## src/rtl/jk_drv_pkg.sv

```systemverilog
// -----------------------------------------------------------------------------
// jk_drv_pkg
// Shared definitions for the JK bank write-side controller.
//   - Command opcodes carried on cmd_op.
//   - FSM state encoding used by jk_bank_driver (binary).
// -----------------------------------------------------------------------------
package jk_drv_pkg;

    // Command opcodes (cmd_op)
    localparam logic [1:0] OP_LOAD = 2'b00;   // target = cmd_data
    localparam logic [1:0] OP_INC  = 2'b01;   // target = q_fb + 1 (wraps)
    localparam logic [1:0] OP_CLR  = 2'b10;   // target = 0
    localparam logic [1:0] OP_TOG  = 2'b11;   // target = ~q_fb

    // Controller states
    typedef enum logic [2:0] {
        ST_IDLE  = 3'd0,
        ST_DRIVE = 3'd1,
        ST_CHECK = 3'd2,
        ST_DONE  = 3'd3,
        ST_ERR   = 3'd4
    } state_t;

endpackage : jk_drv_pkg

```

## src/rtl/jk_excite.sv

```systemverilog
// -----------------------------------------------------------------------------
// jk_excite
// Combinational JK excitation for a W-bit bank: given the present state q and
// the wanted next state t, produce the J/K pair that moves each bit there.
//   q == t       -> J=0 K=0 (hold)
//   q=0, t=1     -> J=1 K=0 (set)
//   q=1, t=0     -> J=0 K=1 (reset)
// J=K=1 (toggle) is never produced, so the bank result does not depend on how
// many edges the pair stays applied.
// Ports:
//   i_q  in  W  present bank state
//   i_t  in  W  target state
//   o_j  out W  J excitation
//   o_k  out W  K excitation
// -----------------------------------------------------------------------------
module jk_excite #(
    parameter int W = 4
) (
    input  logic [W-1:0] i_q,
    input  logic [W-1:0] i_t,
    output logic [W-1:0] o_j,
    output logic [W-1:0] o_k
);

    genvar gi;
    generate
        for (gi = 0; gi < W; gi++) begin : g_bit
            assign o_j[gi] = ~i_q[gi] &  i_t[gi];
            assign o_k[gi] =  i_q[gi] & ~i_t[gi];
        end
    endgenerate

endmodule : jk_excite

```

## src/rtl/jk_bank_driver.sv

```systemverilog
// -----------------------------------------------------------------------------
// jk_bank_driver
// Write-side controller for a bank of W external JK flip-flops. A command is
// accepted over a valid/ready handshake, a target word is latched, and J/K are
// driven for exactly one clock. The fed-back bank state is then checked; on a
// mismatch the bank is re-driven up to MAX_RETRY times before a sticky error.
// Ports:
//   CLK        in   1  system clock
//   RST        in   1  asynchronous active-high reset
//   cmd_valid  in   1  command present
//   cmd_op     in   2  00 LOAD, 01 INC, 10 CLR, 11 TOG
//   cmd_data   in   W  target word (LOAD only)
//   cmd_ready  out  1  high only in IDLE
//   q_fb       in   W  current Q of the JK bank
//   J          out  W  J inputs of the bank (registered)
//   K          out  W  K inputs of the bank (registered)
//   busy       out  1  high in DRIVE/CHECK/DONE
//   done       out  1  one-cycle pulse when the bank reached the target
//   err        out  1  sticky: target not reached after all retries
//   err_clr    in   1  clears err and returns ERR -> IDLE
// -----------------------------------------------------------------------------
module jk_bank_driver
    import jk_drv_pkg::*;
#(
    parameter int W         = 4,
    parameter int MAX_RETRY = 2
) (
    input  logic         CLK,
    input  logic         RST,
    input  logic         cmd_valid,
    input  logic [1:0]   cmd_op,
    input  logic [W-1:0] cmd_data,
    output logic         cmd_ready,
    input  logic [W-1:0] q_fb,
    output logic [W-1:0] J,
    output logic [W-1:0] K,
    output logic         busy,
    output logic         done,
    output logic         err,
    input  logic         err_clr
);

    // Counter wide enough for 0..MAX_RETRY, at least one bit.
    localparam int            RW          = (MAX_RETRY < 1) ? 1 : $clog2(MAX_RETRY + 1);
    localparam logic [RW-1:0] RETRY_LIMIT = RW'(MAX_RETRY);

    state_t        r_state;
    logic [W-1:0]  r_tgt;
    logic [W-1:0]  r_j;
    logic [W-1:0]  r_k;
    logic [RW-1:0] r_retry;
    logic          r_done;
    logic          r_err;

    logic [W-1:0]  w_tgt_new;
    logic [W-1:0]  w_exc_t;
    logic [W-1:0]  w_j;
    logic [W-1:0]  w_k;

    // Target computed from the command and the bank state of the accept cycle.
    always_comb begin
        w_tgt_new = cmd_data;
        case (cmd_op)
            OP_LOAD: w_tgt_new = cmd_data;
            OP_INC:  w_tgt_new = q_fb + W'(1);
            OP_CLR:  w_tgt_new = '0;
            OP_TOG:  w_tgt_new = ~q_fb;
            default: w_tgt_new = cmd_data;
        endcase
    end

    // J/K are registered on the edge that enters DRIVE, so the excitation is
    // computed one cycle ahead: from the incoming target when accepting in
    // IDLE, from the latched target when re-driving out of CHECK.
    assign w_exc_t = (r_state == ST_IDLE) ? w_tgt_new : r_tgt;

    jk_excite #(
        .W (W)
    ) u_excite (
        .i_q (q_fb),
        .i_t (w_exc_t),
        .o_j (w_j),
        .o_k (w_k)
    );

    always_ff @(posedge CLK or posedge RST) begin
        if (RST) begin
            r_state <= ST_IDLE;
            r_tgt   <= '0;
            r_j     <= '0;
            r_k     <= '0;
            r_retry <= '0;
            r_done  <= 1'b0;
            r_err   <= 1'b0;
        end else begin
            // J/K and done are single-cycle: cleared unless a state sets them.
            r_j    <= '0;
            r_k    <= '0;
            r_done <= 1'b0;
            case (r_state)
                ST_IDLE: begin
                    if (cmd_valid) begin
                        r_tgt   <= w_tgt_new;
                        r_retry <= '0;
                        r_j     <= w_j;
                        r_k     <= w_k;
                        r_state <= ST_DRIVE;
                    end
                end
                ST_DRIVE: begin
                    r_state <= ST_CHECK;
                end
                ST_CHECK: begin
                    if (q_fb == r_tgt) begin
                        r_done  <= 1'b1;
                        r_state <= ST_DONE;
                    end else if (r_retry < RETRY_LIMIT) begin
                        r_retry <= r_retry + RW'(1);
                        r_j     <= w_j;
                        r_k     <= w_k;
                        r_state <= ST_DRIVE;
                    end else begin
                        r_err   <= 1'b1;
                        r_state <= ST_ERR;
                    end
                end
                ST_DONE: begin
                    r_state <= ST_IDLE;
                end
                ST_ERR: begin
                    if (err_clr) begin
                        r_err   <= 1'b0;
                        r_state <= ST_IDLE;
                    end
                end
                default: begin
                    r_state <= ST_IDLE;
                end
            endcase
        end
    end

    assign J         = r_j;
    assign K         = r_k;
    assign done      = r_done;
    assign err       = r_err;
    assign cmd_ready = (r_state == ST_IDLE);
    assign busy      = (r_state != ST_IDLE) && (r_state != ST_ERR);

endmodule : jk_bank_driver

```

## config.mk

```make
export PLATFORM = asap7
export DESIGN_NAME = jk_bank_driver
export DESIGN_NICKNAME = d
export VERILOG_FILES = /design/src/rtl/jk_drv_pkg.sv /design/src/rtl/jk_excite.sv /design/src/rtl/jk_bank_driver.sv
export SDC_FILE = /design/constraint.sdc
export NUM_CORES = 1
export LEC_CHECK = 0
export BUFFER_PORTS_ARGS = -buffer_cell BUFx4_ASAP7_75t_R
export CAP_MARGIN = 25
export CORE_AREA = 1 1 8.5 8.7
export CORNER = BC
export DETAILED_ROUTE_END_ITERATION = 12
export DIE_AREA = 0 0 9.5 9.7
export GPL_TIMING_DRIVEN = 0
export SYNTH_ARGS = -nofsm -noshare
export SYNTH_HDL_FRONTEND = slang
export SYNTH_HIERARCHICAL = 1
export SYNTH_MINIMUM_KEEP_SIZE = 0
export SYNTH_SLANG_ARGS = --single-unit
```

## constraint.sdc

```tcl
# times in ps, capacitances in fF
create_clock -name CLK -period 329 [get_ports CLK]
set_input_delay 98.7 -clock CLK [delete_from_list [all_inputs] [get_ports CLK]]
set_output_delay 98.7 -clock CLK [all_outputs]
set_load 5 [all_outputs]
```

After elaboration in Yosys (flattened, before gate mapping)
Index checks and enable logic that the tools add are counted.
{"block": "op_classes", "n_addsub": 2, "mul": 0, "div_mod_pow": 0, "magnitude_cmp": 1, "eq_ne": 13, "shifts": 0, "muxes": 25, "bitwise_logic": 17, "n_reduce_logical": 10}
{"operator": "4-bit two-way mux", "count": 7}
{"operator": "4-bit case mux with 2 select lines", "count": 2}
{"operator": "4-bit case mux with 4 select lines", "count": 1}
{"operator": "3-bit two-way mux", "count": 4}
{"operator": "3-bit case mux with 4 select lines", "count": 1}
{"operator": "2-bit != test, second input constant", "count": 5}
{"operator": "1-bit AND", "count": 8}
{"operator": "1-bit inverter", "count": 8}
{"operator": "4-bit AND reduction", "count": 2}
{"operator": "2-bit two-way mux", "count": 3}
{"operator": "1-bit two-way mux", "count": 5}
{"operator": "4-bit by 1-bit adder with 4-bit output, second input constant", "count": 1}
{"operator": "2-bit == test, second input constant", "count": 2}
{"operator": "4-bit == test", "count": 1}
{"operator": "4-bit inverter", "count": 1}
{"operator": "2-bit case mux with 2 select lines", "count": 1}
{"operator": "2-bit AND reduction", "count": 2}
{"operator": "2-bit nonzero test", "count": 2}
{"operator": "3-bit by 1-bit == test with 1-bit output, second input constant", "count": 1}
{"operator": "3-bit by 2-bit == test with 1-bit output, second input constant", "count": 1}
{"operator": "3-bit == test, second input constant", "count": 1}
{"operator": "3-bit zero test", "count": 1}
{"operator": "3-bit != test, second input constant", "count": 1}
{"operator": "3-bit nonzero test", "count": 1}
{"operator": "other kinds (6)", "count": 6}
{"block": "word_totals", "ff_bits": 19, "latchBits": 0, "ramBits": 0, "romBits": 0, "in_bits": 14, "out_inout_bits": 12, "wordCells": 75, "memories": 0}

Logic depth before layout (Yosys ltp)
Gate-level depths: netlist of run 1.
{"block": "depth", "depth_word": 8, "depth_mapped": 7, "depth_no_buf": 6}

Cells and area by module
The synthesis of run 1 kept the hierarchy.
{"mod": "jk_bank_driver", "n_inst": 1, "cells_each": 123, "area_per_inst_um2": 16.519, "seq_area_each_um2": 7.203}
{"mod": "jk_excite", "n_inst": 1, "cells_each": 12, "area_per_inst_um2": 1.166, "seq_area_each_um2": 0.000}

Least setup slack after synthesis of run 1
No wires, ideal clock.
{"block": "synth_path", "path_type": "input-to-reg", "startpoint": "input port cmd_op[0]", "endpoint": "register r_k[2] (netlist: K[2])", "setup_time_ps": 14.7, "t_arrival_ps": 215.4, "required_ps": 314.3, "setup_slack_ps": 98.9, "path_stages": 7, "path_buffers": 1, "cell_sequence": "BUFx2 AND2x2 AO22x1 AO32x1 OA21x2 NOR2x1 AND2x2"}
{"block": "synth_between", "elab_chain_len": 8, "word_cells_on_any_way": 12, "cone_classes": "3 x eq/ne; 6 x mux; 2 x bitwise; 1 x reduce/logical"}
{"item": "start, declared", "line": "jk_bank_driver.sv:31", "source": "input logic [1:0] cmd_op,"}
{"item": "2-bit == test, or another cell as far along", "line": "jk_bank_driver.sv:63", "source": "case (cmd_op)"}
{"item": "4-bit case mux with 4 select lines *", "line": "jk_bank_driver.sv:63"}
{"item": "4-bit two-way mux *", "line": "jk_bank_driver.sv:75", "source": "assign w_exc_t = (r_state == ST_IDLE) ? w_tgt_new : r_tgt;"}
{"item": "via w_exc_t[2]", "line": "jk_bank_driver.sv:56", "source": "logic [W-1:0] w_exc_t;"}
{"item": "1-bit inverter *", "line": "jk_excite.sv:29", "source": "assign o_k[gi] = i_q[gi] & ~i_t[gi];"}
{"item": "1-bit AND *", "line": "jk_excite.sv:29"}
{"item": "via w_k[2]", "line": "jk_bank_driver.sv:58", "source": "logic [W-1:0] w_k;"}
{"item": "4-bit two-way mux", "line": "jk_bank_driver.sv:117", "source": "end else if (r_retry < RETRY_LIMIT) begin"}
{"item": "4-bit two-way mux", "line": "jk_bank_driver.sv:114", "source": "if (q_fb == r_tgt) begin"}
{"item": "4-bit case mux with 2 select lines *", "line": "jk_bank_driver.sv:100", "source": "case (r_state)"}
{"item": "end signal, assigned", "line": "jk_bank_driver.sv:106", "source": "r_k <= w_k;"}
{"item": "end signal, assigned", "line": "jk_bank_driver.sv:120", "source": "r_k <= w_k;"}
{"item": "end, declared", "line": "jk_bank_driver.sv:50", "source": "logic [W-1:0] r_k;"}
The timed path passes the listed nets; every way through them passes the cells marked *.
A chain may end at the register's enable or synchronous reset.

Worst setup path in the final report of run 1
{"block": "layout_path", "startpoint": "register r_state[1]", "endpoint": "output port cmd_ready"}
{"block": "layout_between", "elab_chain_len": 1}
{"item": "start, declared", "line": "jk_bank_driver.sv:47", "source": "state_t r_state;"}
{"item": "start signal, assigned", "line": "jk_bank_driver.sv:88", "source": "r_state <= ST_IDLE;"}
{"item": "start signal, assigned", "line": "jk_bank_driver.sv:107", "source": "r_state <= ST_DRIVE;"}
{"item": "start signal, assigned", "line": "jk_bank_driver.sv:111", "source": "r_state <= ST_CHECK;"}
{"item": "3-bit zero test", "line": "jk_bank_driver.sv:147", "source": "assign cmd_ready = (r_state == ST_IDLE);"}
{"item": "end, declared", "line": "jk_bank_driver.sv:33", "source": "output logic cmd_ready,"}
No other way between the ends.

==> results.py, run 1 <==
metrics = {
    "sta": {
        "rsz0062_at_grt": "false",
        "fin_setup_tns_ps": 0,
        "fin_crit_sh_pct": 81.2,
        "setup_viol": 0,
        "fin_worst_skew_ps": 2.43,
        "finalHoldViolCount": 0,
        "worstMarginPinSlew_ps": 110,
        "relSlewSlack_pct": 65.6,
        "worst_hold_slack_ps": 38.7,
        "min_period_ps": 267,
        "slew_violations": 0,
        "max_freq_mhz": 3740,
    },
    "final_layout": {
        "multi_input_comb_area_um2": 8.73,
        "stdcell_area_um2": 22.8,
        "area_growth_syn_to_layout_pct": 29.2,
        "fin_nets": 196,
        "antenna_cells": 0,
        "fillers": 309,
        "fin_cells": 237,
        "final_cell_mix": "INVx1, BUFx4, DFFASRHQNx1, TIEHIx1, AND2x2",
        "seqCellArea_um2": 7.20,
        "drive_gt1_share_pct": 43.6,
    },
    "clock_network": {
        "clock_latency_ps": 33,
        "cts_tree": "built",
        "cts.sinks": 19,
        "clock_path_buffers": 2,
        "cts_root_buf": "BUFx2",
        "postCtsHoldBufs": 0,
        "clk_pin_slew_ps": 23,
        "post_cts_resized": 0,
        "cts_htree_levels": 1,
        "cts_buffers": 3,
        "cts_setup_buffers": 0,
    },
    "critical_path": {
        "cp_max_fo": 9,
        "arrival_ps": 169,
        "slowest_stage": "DFFASRHQNx1",
        "max_stage_delay_ps": 59,
        "worstRegToRegCells": 6,
        "start_kind": "register",
        "crit_type": "reg2out",
        "timing.rr.start": "r_state[1]",
        "cp_data_required_time_ps": 230,
        "timing.rr.end": "J[0]",
        "path_cells": "AND2x4 > NAND2x2 > INVx4 > BUFx4",
        "cp-end-kind": "output pin",
        "r2r_slack_ps": 143,
    },
    "synthesis": {
        "synth_cell_types": 26,
        "synth_cells": 135,
        "ys_warn_count": 33,
        "yosysSeqAreaShare_pct": 40.7,
        "avgSynthCellArea_um2": 0.131,
        "ys_seq_elements": 19,
        "syn-cell-area_um2": 17.7,
    },
    "grt": {
        "grt_usage_pct": 3.68,
        "grt_start_max_net_pins": 20,
        "grt_pass1_vias": 1026,
        "overflow": 0,
        "grt_pass1_wl_um": 438,
    },
    "placement": {
        "hpwlAfterDp_um": 217,
        "place_area_um2": 22.6,
        "dp.cells": 233,
        "io_buffer_count": 24,
        "place_congestion": 0.482,
    },
    "hold_path": {
        "min_path_type": "reg2reg",
        "hold_depth": 1,
        "worstHoldStart": "r_retry[0]",
        "holdPathEnd": "r_retry[0]",
    },
    "die": {
        "num_rows": 28,
        "ios": 26,
        "start_util_pct": 31.4,
        "die_y_um": 9.70,
        "die_w_um": 9.50,
        "core_area_um2": 56.3,
        "dieArea_um2": 92.2,
    },
    "run_status": {
        "status": "finished clean",
    },
    "route": {
        "drcViolationCount": 0,
        "drtAntennaViolNets": 0,
        "wl_per_cell_um": 1.08,
        "drt-total-wl_um": 256,
        "drtIter0Drc": 10,
        "drtPass1Iterations": 2,
        "viasPerCell": 4.74,
        "dr_total_vias": 1124,
    },
    "pwr": {
        "leakagePower_nw": 12.1,
        "vdd_ir_drop_max_uv": 3090,
        "power_density_nw_per_um2": 22000,
    },
    "job": {
        "maxCapViolCount": 0,
    },
}
[metrics by stage]
stage | power [mW] | setup slack, ps | utilization (%)
after CTS | 0.507 | 60.6 | 40.6
after global placement | 0.465 | 77.1 | 40.0
after floorplan | 0.410 | 98.9 | -
final | 0.503 | 61.7 | 40.6
after detailed placement | 0.466 | 77.1 | 40.0
after global routing | 0.523 | 54.3 | 40.6
[cell type report]
cell class | count | area share [%]
clock buffer | 4 | 1.28
timing repair buffer | 24 | 10.7
tie | 19 | 3.64
sequential | 19 | 31.5
inverter | 29 | 6.00
buffer | 4 | 1.47
multi-input combinational | 82 | 38.2
tap | 56 | 7.15
[cells in the mapped netlist (all sizes together)]
library cell,instances,area share [%]
AO21,8,4.0
AND3,4,2.0
AO32,2,1.3
AND4,1,0.58
XOR2,4,3.6
OA211,2,1.3
OAI21,2,1.3
TIEHI,1,0.25
BUF,4,1.9
OR3,3,1.5
INV,29,7.7
OAI22,1,0.82
NOR2,5,2.5
AO22,2,1.5
AO33,1,0.82
DFFASRHQN,19,41
OA21,11,6.3
NAND2,13,7.1
OR4,1,0.58
AND2,18,11
XNOR2,4,3.6
[routing by layer]
layer | routed length [um] | GRT usage, %
M3 | 110 | 6.18
M4 | 21 | 1.49
M6 | 0 | 0
M5 | 12 | 2.29
M7 | 0 | 0
M2 | 111 | 8.35
[sequential cells by signal, indices dropped and copies added (netlist names)]
register	cells
r_retry	2
err	1
K	4
J	4
r_tgt	4
done	1
r_state	3
[cell families (layout without fill, tap and decap cells)]
| family | count (synthesis) | after routing | share of synthesized area [%] |
|---|---|---|---|
| buffers and inverters | 33 | 61 | 9.65 |
| AO/OA/AOI/OAI | 29 | 29 | 17.4 |
| other | 1 | 19 | 0.247 |
| AND/OR/NAND/NOR | 45 | 45 | 24.7 |
| XOR/XNOR | 8 | 8 | 7.25 |
| flip-flops | 19 | 19 | 40.7 |
[worst max-delay path: cells and delay by family (launching register included)]
family                 cells  cell delay [ps]
buffers and inverters      2               31
DFF                        1               59
and+or+nand+nor            2               43
[worst max path at each step]
stage | to | depth (start not counted) | start
after global routing | cmd_ready | 4 | r_state[1]
after global placement | J[3] | 8 | q_fb[1]
after floorplan | K[2] | 7 | cmd_op[0]
after CTS | cmd_ready | 4 | r_state[1]
final | cmd_ready | 4 | r_state[1]
after detailed placement | J[3] | 8 | q_fb[0]
[report_power, final]
| group | leakage, nW | switching (mW) | internal, mW |
|---|---|---|---|
| clock | 0.174 | 0.0252 | 0.0163 |
| combinational | 9.88 | 0.143 | 0.167 |
| sequential | 2.08 | 0.0307 | 0.120 |
| total | 12.1 | 0.199 | 0.304 |
(Power assumes the default switching activity.)
==> run 2, diff against run 1 <==
Clock period 329 ps to 220 ps, I/O delays scaled along.
==> results.py, run 2 (synthesis results as in run 1) <==
metrics = {
    "placement": {
        "hpwlAfterDp_um": 217,
        "io_buffer_count": 24,
        "dp_slack_ps": 0.808,
        "place_congestion": 0.482,
    },
    "route": {
        "dr_total_vias": 1135,
        "drtAntennaViolNets": 0,
        "drt-total-wl_um": 258,
        "drcViolationCount": 0,
        "viasPerCell": 4.73,
        "wl_per_cell_um": 1.08,
        "drtIter0Drc": 10,
        "drtPass1Iterations": 2,
    },
    "sta": {
        "worstMarginPinSlew_ps": 110,
        "min_period_ps": 213,
        "finalHoldViolCount": 0,
        "setup_viol": 0,
        "rsz0062_at_grt": "false",
        "finalWorstSetupSlack_ps": 6.62,
        "fin_setup_tns_ps": 0,
        "slew_violations": 0,
        "fin_worst_skew_ps": 2.36,
        "max_freq_mhz": 4690,
        "fin_crit_sh_pct": 97.0,
        "relSlewSlack_pct": 65.7,
    },
    "grt": {
        "grt_start_max_net_pins": 20,
        "grt_pass1_vias": 1044,
        "grt_usage_pct": 3.72,
        "grt_pass1_wl_um": 444,
        "overflow": 0,
    },
    "critical_path": {
        "cp_num_cells": 4,
        "cp_data_required_time_ps": 154,
        "arrival_ps": 147,
        "crit_type": "reg2out",
        "critPathBufInv": 2,
        "slowest_stage": "DFFASRHQNx1",
        "max_stage_delay_ps": 52,
        "timing.rr.end": "J[0]",
        "cp_max_fo": 3,
        "r2r_slack_ps": 50,
        "worstRegToRegCells": 7,
        "crit_family": "flip-flops",
        "cp-end-kind": "output pin",
        "timing.rr.start": "r_state[0]",
        "start_kind": "register",
        "path_cells": "AND2x4 > NAND2x2 > INVx4 > BUFx4",
    },
    "die": {
        "die_y_um": 9.70,
        "dieArea_um2": 92.2,
        "start_util_pct": 31.4,
        "core_area_um2": 56.3,
        "num_rows": 28,
        "die_w_um": 9.50,
        "ios": 26,
    },
    "clock_network": {
        "cts_htree_levels": 1,
        "cts.sinks": 19,
        "clk_pin_slew_ps": 22,
        "cts_buffers": 3,
        "clock_latency_ps": 33,
        "clock_path_buffers": 2,
        "cts_root_buf": "BUFx2",
        "cts_tree": "built",
        "post_cts_resized": 0,
    },
    "hold_path": {
        "min_path_type": "reg2reg",
        "hold_depth": 1,
        "holdPathEnd": "r_retry[0]",
        "worstHoldStart": "r_retry[0]",
    },
    "final_layout": {
        "antenna_cells": 0,
        "final_cell_mix": "INVx1, BUFx4, DFFASRHQNx1, TIEHIx1, AND2x2",
        "fin_nets": 199,
        "area_growth_syn_to_layout_pct": 30.7,
        "drive_gt1_share_pct": 44.6,
    },
    "pwr": {
        "leakagePower_nw": 12.4,
        "power_density_nw_per_um2": 33300,
        "vdd_ir_drop_max_uv": 4630,
    },
    "run_status": {
        "status": "finished clean",
    },
    "job": {
        "maxCapViolCount": 0,
    },
}
## run 2: changes by cell type in the layout (fill, tap and decap cells not counted)
cell / delta
BUFx3: +3
## run 2: worst max-delay path by stage
stage,startpoint,end
final,r_state[0],cmd_ready
after global routing,r_state[0],cmd_ready
after CTS,r_state[0],cmd_ready
after detailed placement,q_fb[0],J[3]
after global placement,q_fb[1],J[3]
after floorplan,cmd_op[0],K[2]
## run 2: through the flow
step	utilization, %	total power [mW]	cells	hold slack [ps]	cell area, um2
2_1_floorplan	-	0.613	153	36.9	18.5
6_report	41.0	0.769	240	38.7	23.1
3_3_place_gp	40.0	0.695	233	38.3	22.6
4_1_cts	40.9	0.770	239	39.2	23.0
5_1_grt	41.0	0.800	240	41.0	23.1
3_5_place_dp	40.0	0.697	233	38.8	22.6
## run 2: what timing repair did
item	CTS	global route
pin swaps	1	0
setup endpoints to repair	1	1
hold buffers	0	0
setup buffers	2	1
## run 2: worst reg2reg max path, stage by stage, from the launching register on
cell and delay [ps]:
DFFASRHQNx1 51, AND2x4 19, NAND2x2 9, BUFx3 20, NAND2x1 11, OA21x2 20, AND2x4 14, AND2x2 13
## run 2: routing by layer
metal / up-vias / routed length, um / global-route usage, %
M6: 0 / 0 / 0
M1: 501 / - / -
M7: - / 0 / 0
M4: 12 / 23 / 1.49
M2: 583 / 112 / 8.43
M3: 39 / 109 / 6.28
M5: 0 / 14 / 2.29
## run 2: power breakdown
| group | switching [mW] | leakage [nW] | internal, mW |
|---|---|---|---|
| logic | 0.222 | 10.1 | 0.264 |
| registers | 0.0410 | 2.08 | 0.180 |
| clock network | 0.0376 | 0.174 | 0.0243 |
## run 2: layout make-up
| class | instances | area (um2) |
|---|---|---|
| Sequential cell | 19 | 7.20 |
| Fill cell | 308 | 33.2 |
| Tap cell | 56 | 1.63 |
| Multi-Input combinational cell | 82 | 8.73 |
| Clock buffer | 4 | 0.292 |
| Timing Repair Buffer | 27 | 2.71 |
| Tie cell | 19 | 0.831 |
| Buffer | 4 | 0.335 |
| Inverter | 29 | 1.37 |
==> run 3, diff against run 2 <==
Clock period 220 ps to 230 ps, I/O delays scaled along.
==> results.py, run 3 (synthesis results as in run 1) <==
metrics = {
    "run_status": {
        "status": "finished clean",
    },
    "critical_path": {
        "cp-end-kind": "output pin",
        "slowest_stage": "DFFASRHQNx1",
        "max_stage_delay_ps": 55,
        "arrival_ps": 153,
        "cp_max_fo": 4,
        "cp_data_required_time_ps": 161,
        "timing.rr.end": "J[0]",
        "path_cells": "AND2x4 > NAND2x2 > INVx4 > BUFx4",
        "start_kind": "register",
        "timing.rr.start": "r_state[0]",
        "worstRegToRegCells": 7,
        "crit_type": "reg2out",
        "r2r_slack_ps": 56,
    },
    "final_layout": {
        "drive_gt1_share_pct": 44.3,
        "area_growth_syn_to_layout_pct": 30.2,
        "fin_nets": 198,
        "final_cell_mix": "INVx1, BUFx4, DFFASRHQNx1, TIEHIx1, AND2x2",
        "antenna_cells": 0,
    },
    "job": {
        "maxCapViolCount": 0,
    },
    "die": {
        "ios": 26,
        "num_rows": 28,
        "die_w_um": 9.50,
        "die_y_um": 9.70,
        "start_util_pct": 31.4,
        "core_area_um2": 56.3,
        "dieArea_um2": 92.2,
    },
    "clock_network": {
        "post_cts_resized": 0,
        "cts_root_buf": "BUFx2",
        "clk_pin_slew_ps": 22,
        "clock_latency_ps": 33,
        "cts.sinks": 19,
        "postCtsHoldBufs": 0,
        "cts_buffers": 3,
        "clock_path_buffers": 2,
        "cts_tree": "built",
        "cts_htree_levels": 1,
    },
    "pwr": {
        "vdd_ir_drop_max_uv": 4430,
        "finalPower_mw": 0.731,
        "leakagePower_nw": 12.3,
        "power_density_nw_per_um2": 31700,
    },
    "sta": {
        "max_freq_mhz": 4510,
        "min_period_ps": 222,
        "finalHoldViolCount": 0,
        "fin_crit_sh_pct": 96.5,
        "worstMarginPinSlew_ps": 110,
        "setup_viol": 0,
        "rsz0062_at_grt": "false",
        "fin_setup_tns_ps": 0,
        "fin_worst_skew_ps": 2.36,
        "slew_violations": 0,
        "finalWorstSetupSlack_ps": 8.14,
        "relSlewSlack_pct": 65.7,
    },
    "route": {
        "wl_m4_um": 22,
        "drcViolationCount": 0,
        "drtIter0Drc": 19,
        "wl_per_cell_um": 1.08,
        "viasPerCell": 4.72,
        "drtPass1Iterations": 2,
        "wl_m3_um": 109,
        "drtAntennaViolNets": 0,
        "dr_total_vias": 1128,
        "drt-m2-wl_um": 111,
        "drt-total-wl_um": 258,
    },
    "hold_path": {
        "hold_depth": 1,
        "min_path_type": "reg2reg",
        "holdPathEnd": "r_retry[0]",
        "worstHoldStart": "r_retry[0]",
    },
    "placement": {
        "io_buffer_count": 24,
        "place_congestion": 0.482,
        "hpwlAfterDp_um": 217,
        "dp_slack_ps": 7.81,
    },
    "grt": {
        "overflow": 0,
        "grt_pass1_wl_um": 444,
        "grt_pass1_vias": 1044,
        "grt_start_max_net_pins": 20,
        "grt_usage_pct": 3.72,
    },
}
==> run 3: cell count changes in the layout (fill, tap and decap cells not counted) <==
cell / previous run / this run
BUFx3: 6 / 5
==> run 3: worst max path at each step <==
stage / start / to / cells past startpoint
6_report: r_state[0] / cmd_ready / 4
5_1_grt: r_state[0] / cmd_ready / 4
4_1_cts: r_state[0] / cmd_ready / 4
3_5_place_dp: q_fb[0] / J[3] / 8
3_3_place_gp: q_fb[1] / J[3] / 8
2_1_floorplan: cmd_op[0] / K[2] / 7
==> run 3: layout make-up <==
cell class / instances / area, um2
Fill cell: 308 / 33.3
Sequential cell: 19 / 7.20
Inverter: 29 / 1.37
Buffer: 4 / 0.335
Multi-Input combinational cell: 82 / 8.73
Tie cell: 19 / 0.831
Clock buffer: 4 / 0.292
Tap cell: 56 / 1.63
Timing Repair Buffer: 26 / 2.62
==> run 3: repair_timing <==
action                                 CTS  global route
setup buffers                            2             0
endpoints found under the hold margin    0             0
setup endpoints to repair                1             0
==> run 3: critical path: cells and delay by family, from the launching register on <==
| family | cells | cell delay (ps) |
|---|---|---|
| buffers and inverters | 2 | 28 |
| AND/OR/NAND/NOR | 2 | 35 |
| flip-flops | 1 | 55 |
==> run 3: report_power, final <==
group | internal [mW] | switching [mW] | leakage (nW) | total (mW)
clock | 0.0233 | 0.0360 | 0.174 | 0.0593
combinational | 0.249 | 0.210 | 10.0 | 0.459
sequential | 0.172 | 0.0405 | 2.08 | 0.213
==> run 3: layer usage <==
metal / up-vias / track usage, % / part of all wire (%)
M1: 499 / - / -
M2: 580 / 8.43 / 43
M3: 37 / 6.28 / 42
M4: 12 / 1.49 / 8.5
M5: 0 / 2.29 / 5.4
M6: 0 / 0 / 0
M7: - / 0 / 0
==> run 3: per-stage QoR <==
step           util [%]  cell area [um2]  cells  hold WS [ps]
2_1_floorplan         -             18.5    153          36.9
3_3_place_gp       40.0             22.6    233          38.3
3_5_place_dp       40.0             22.6    233          38.8
4_1_cts            40.9             23.0    239          39.2
5_1_grt            40.9             23.0    239          41.0
6_report           40.9             23.0    239          38.6
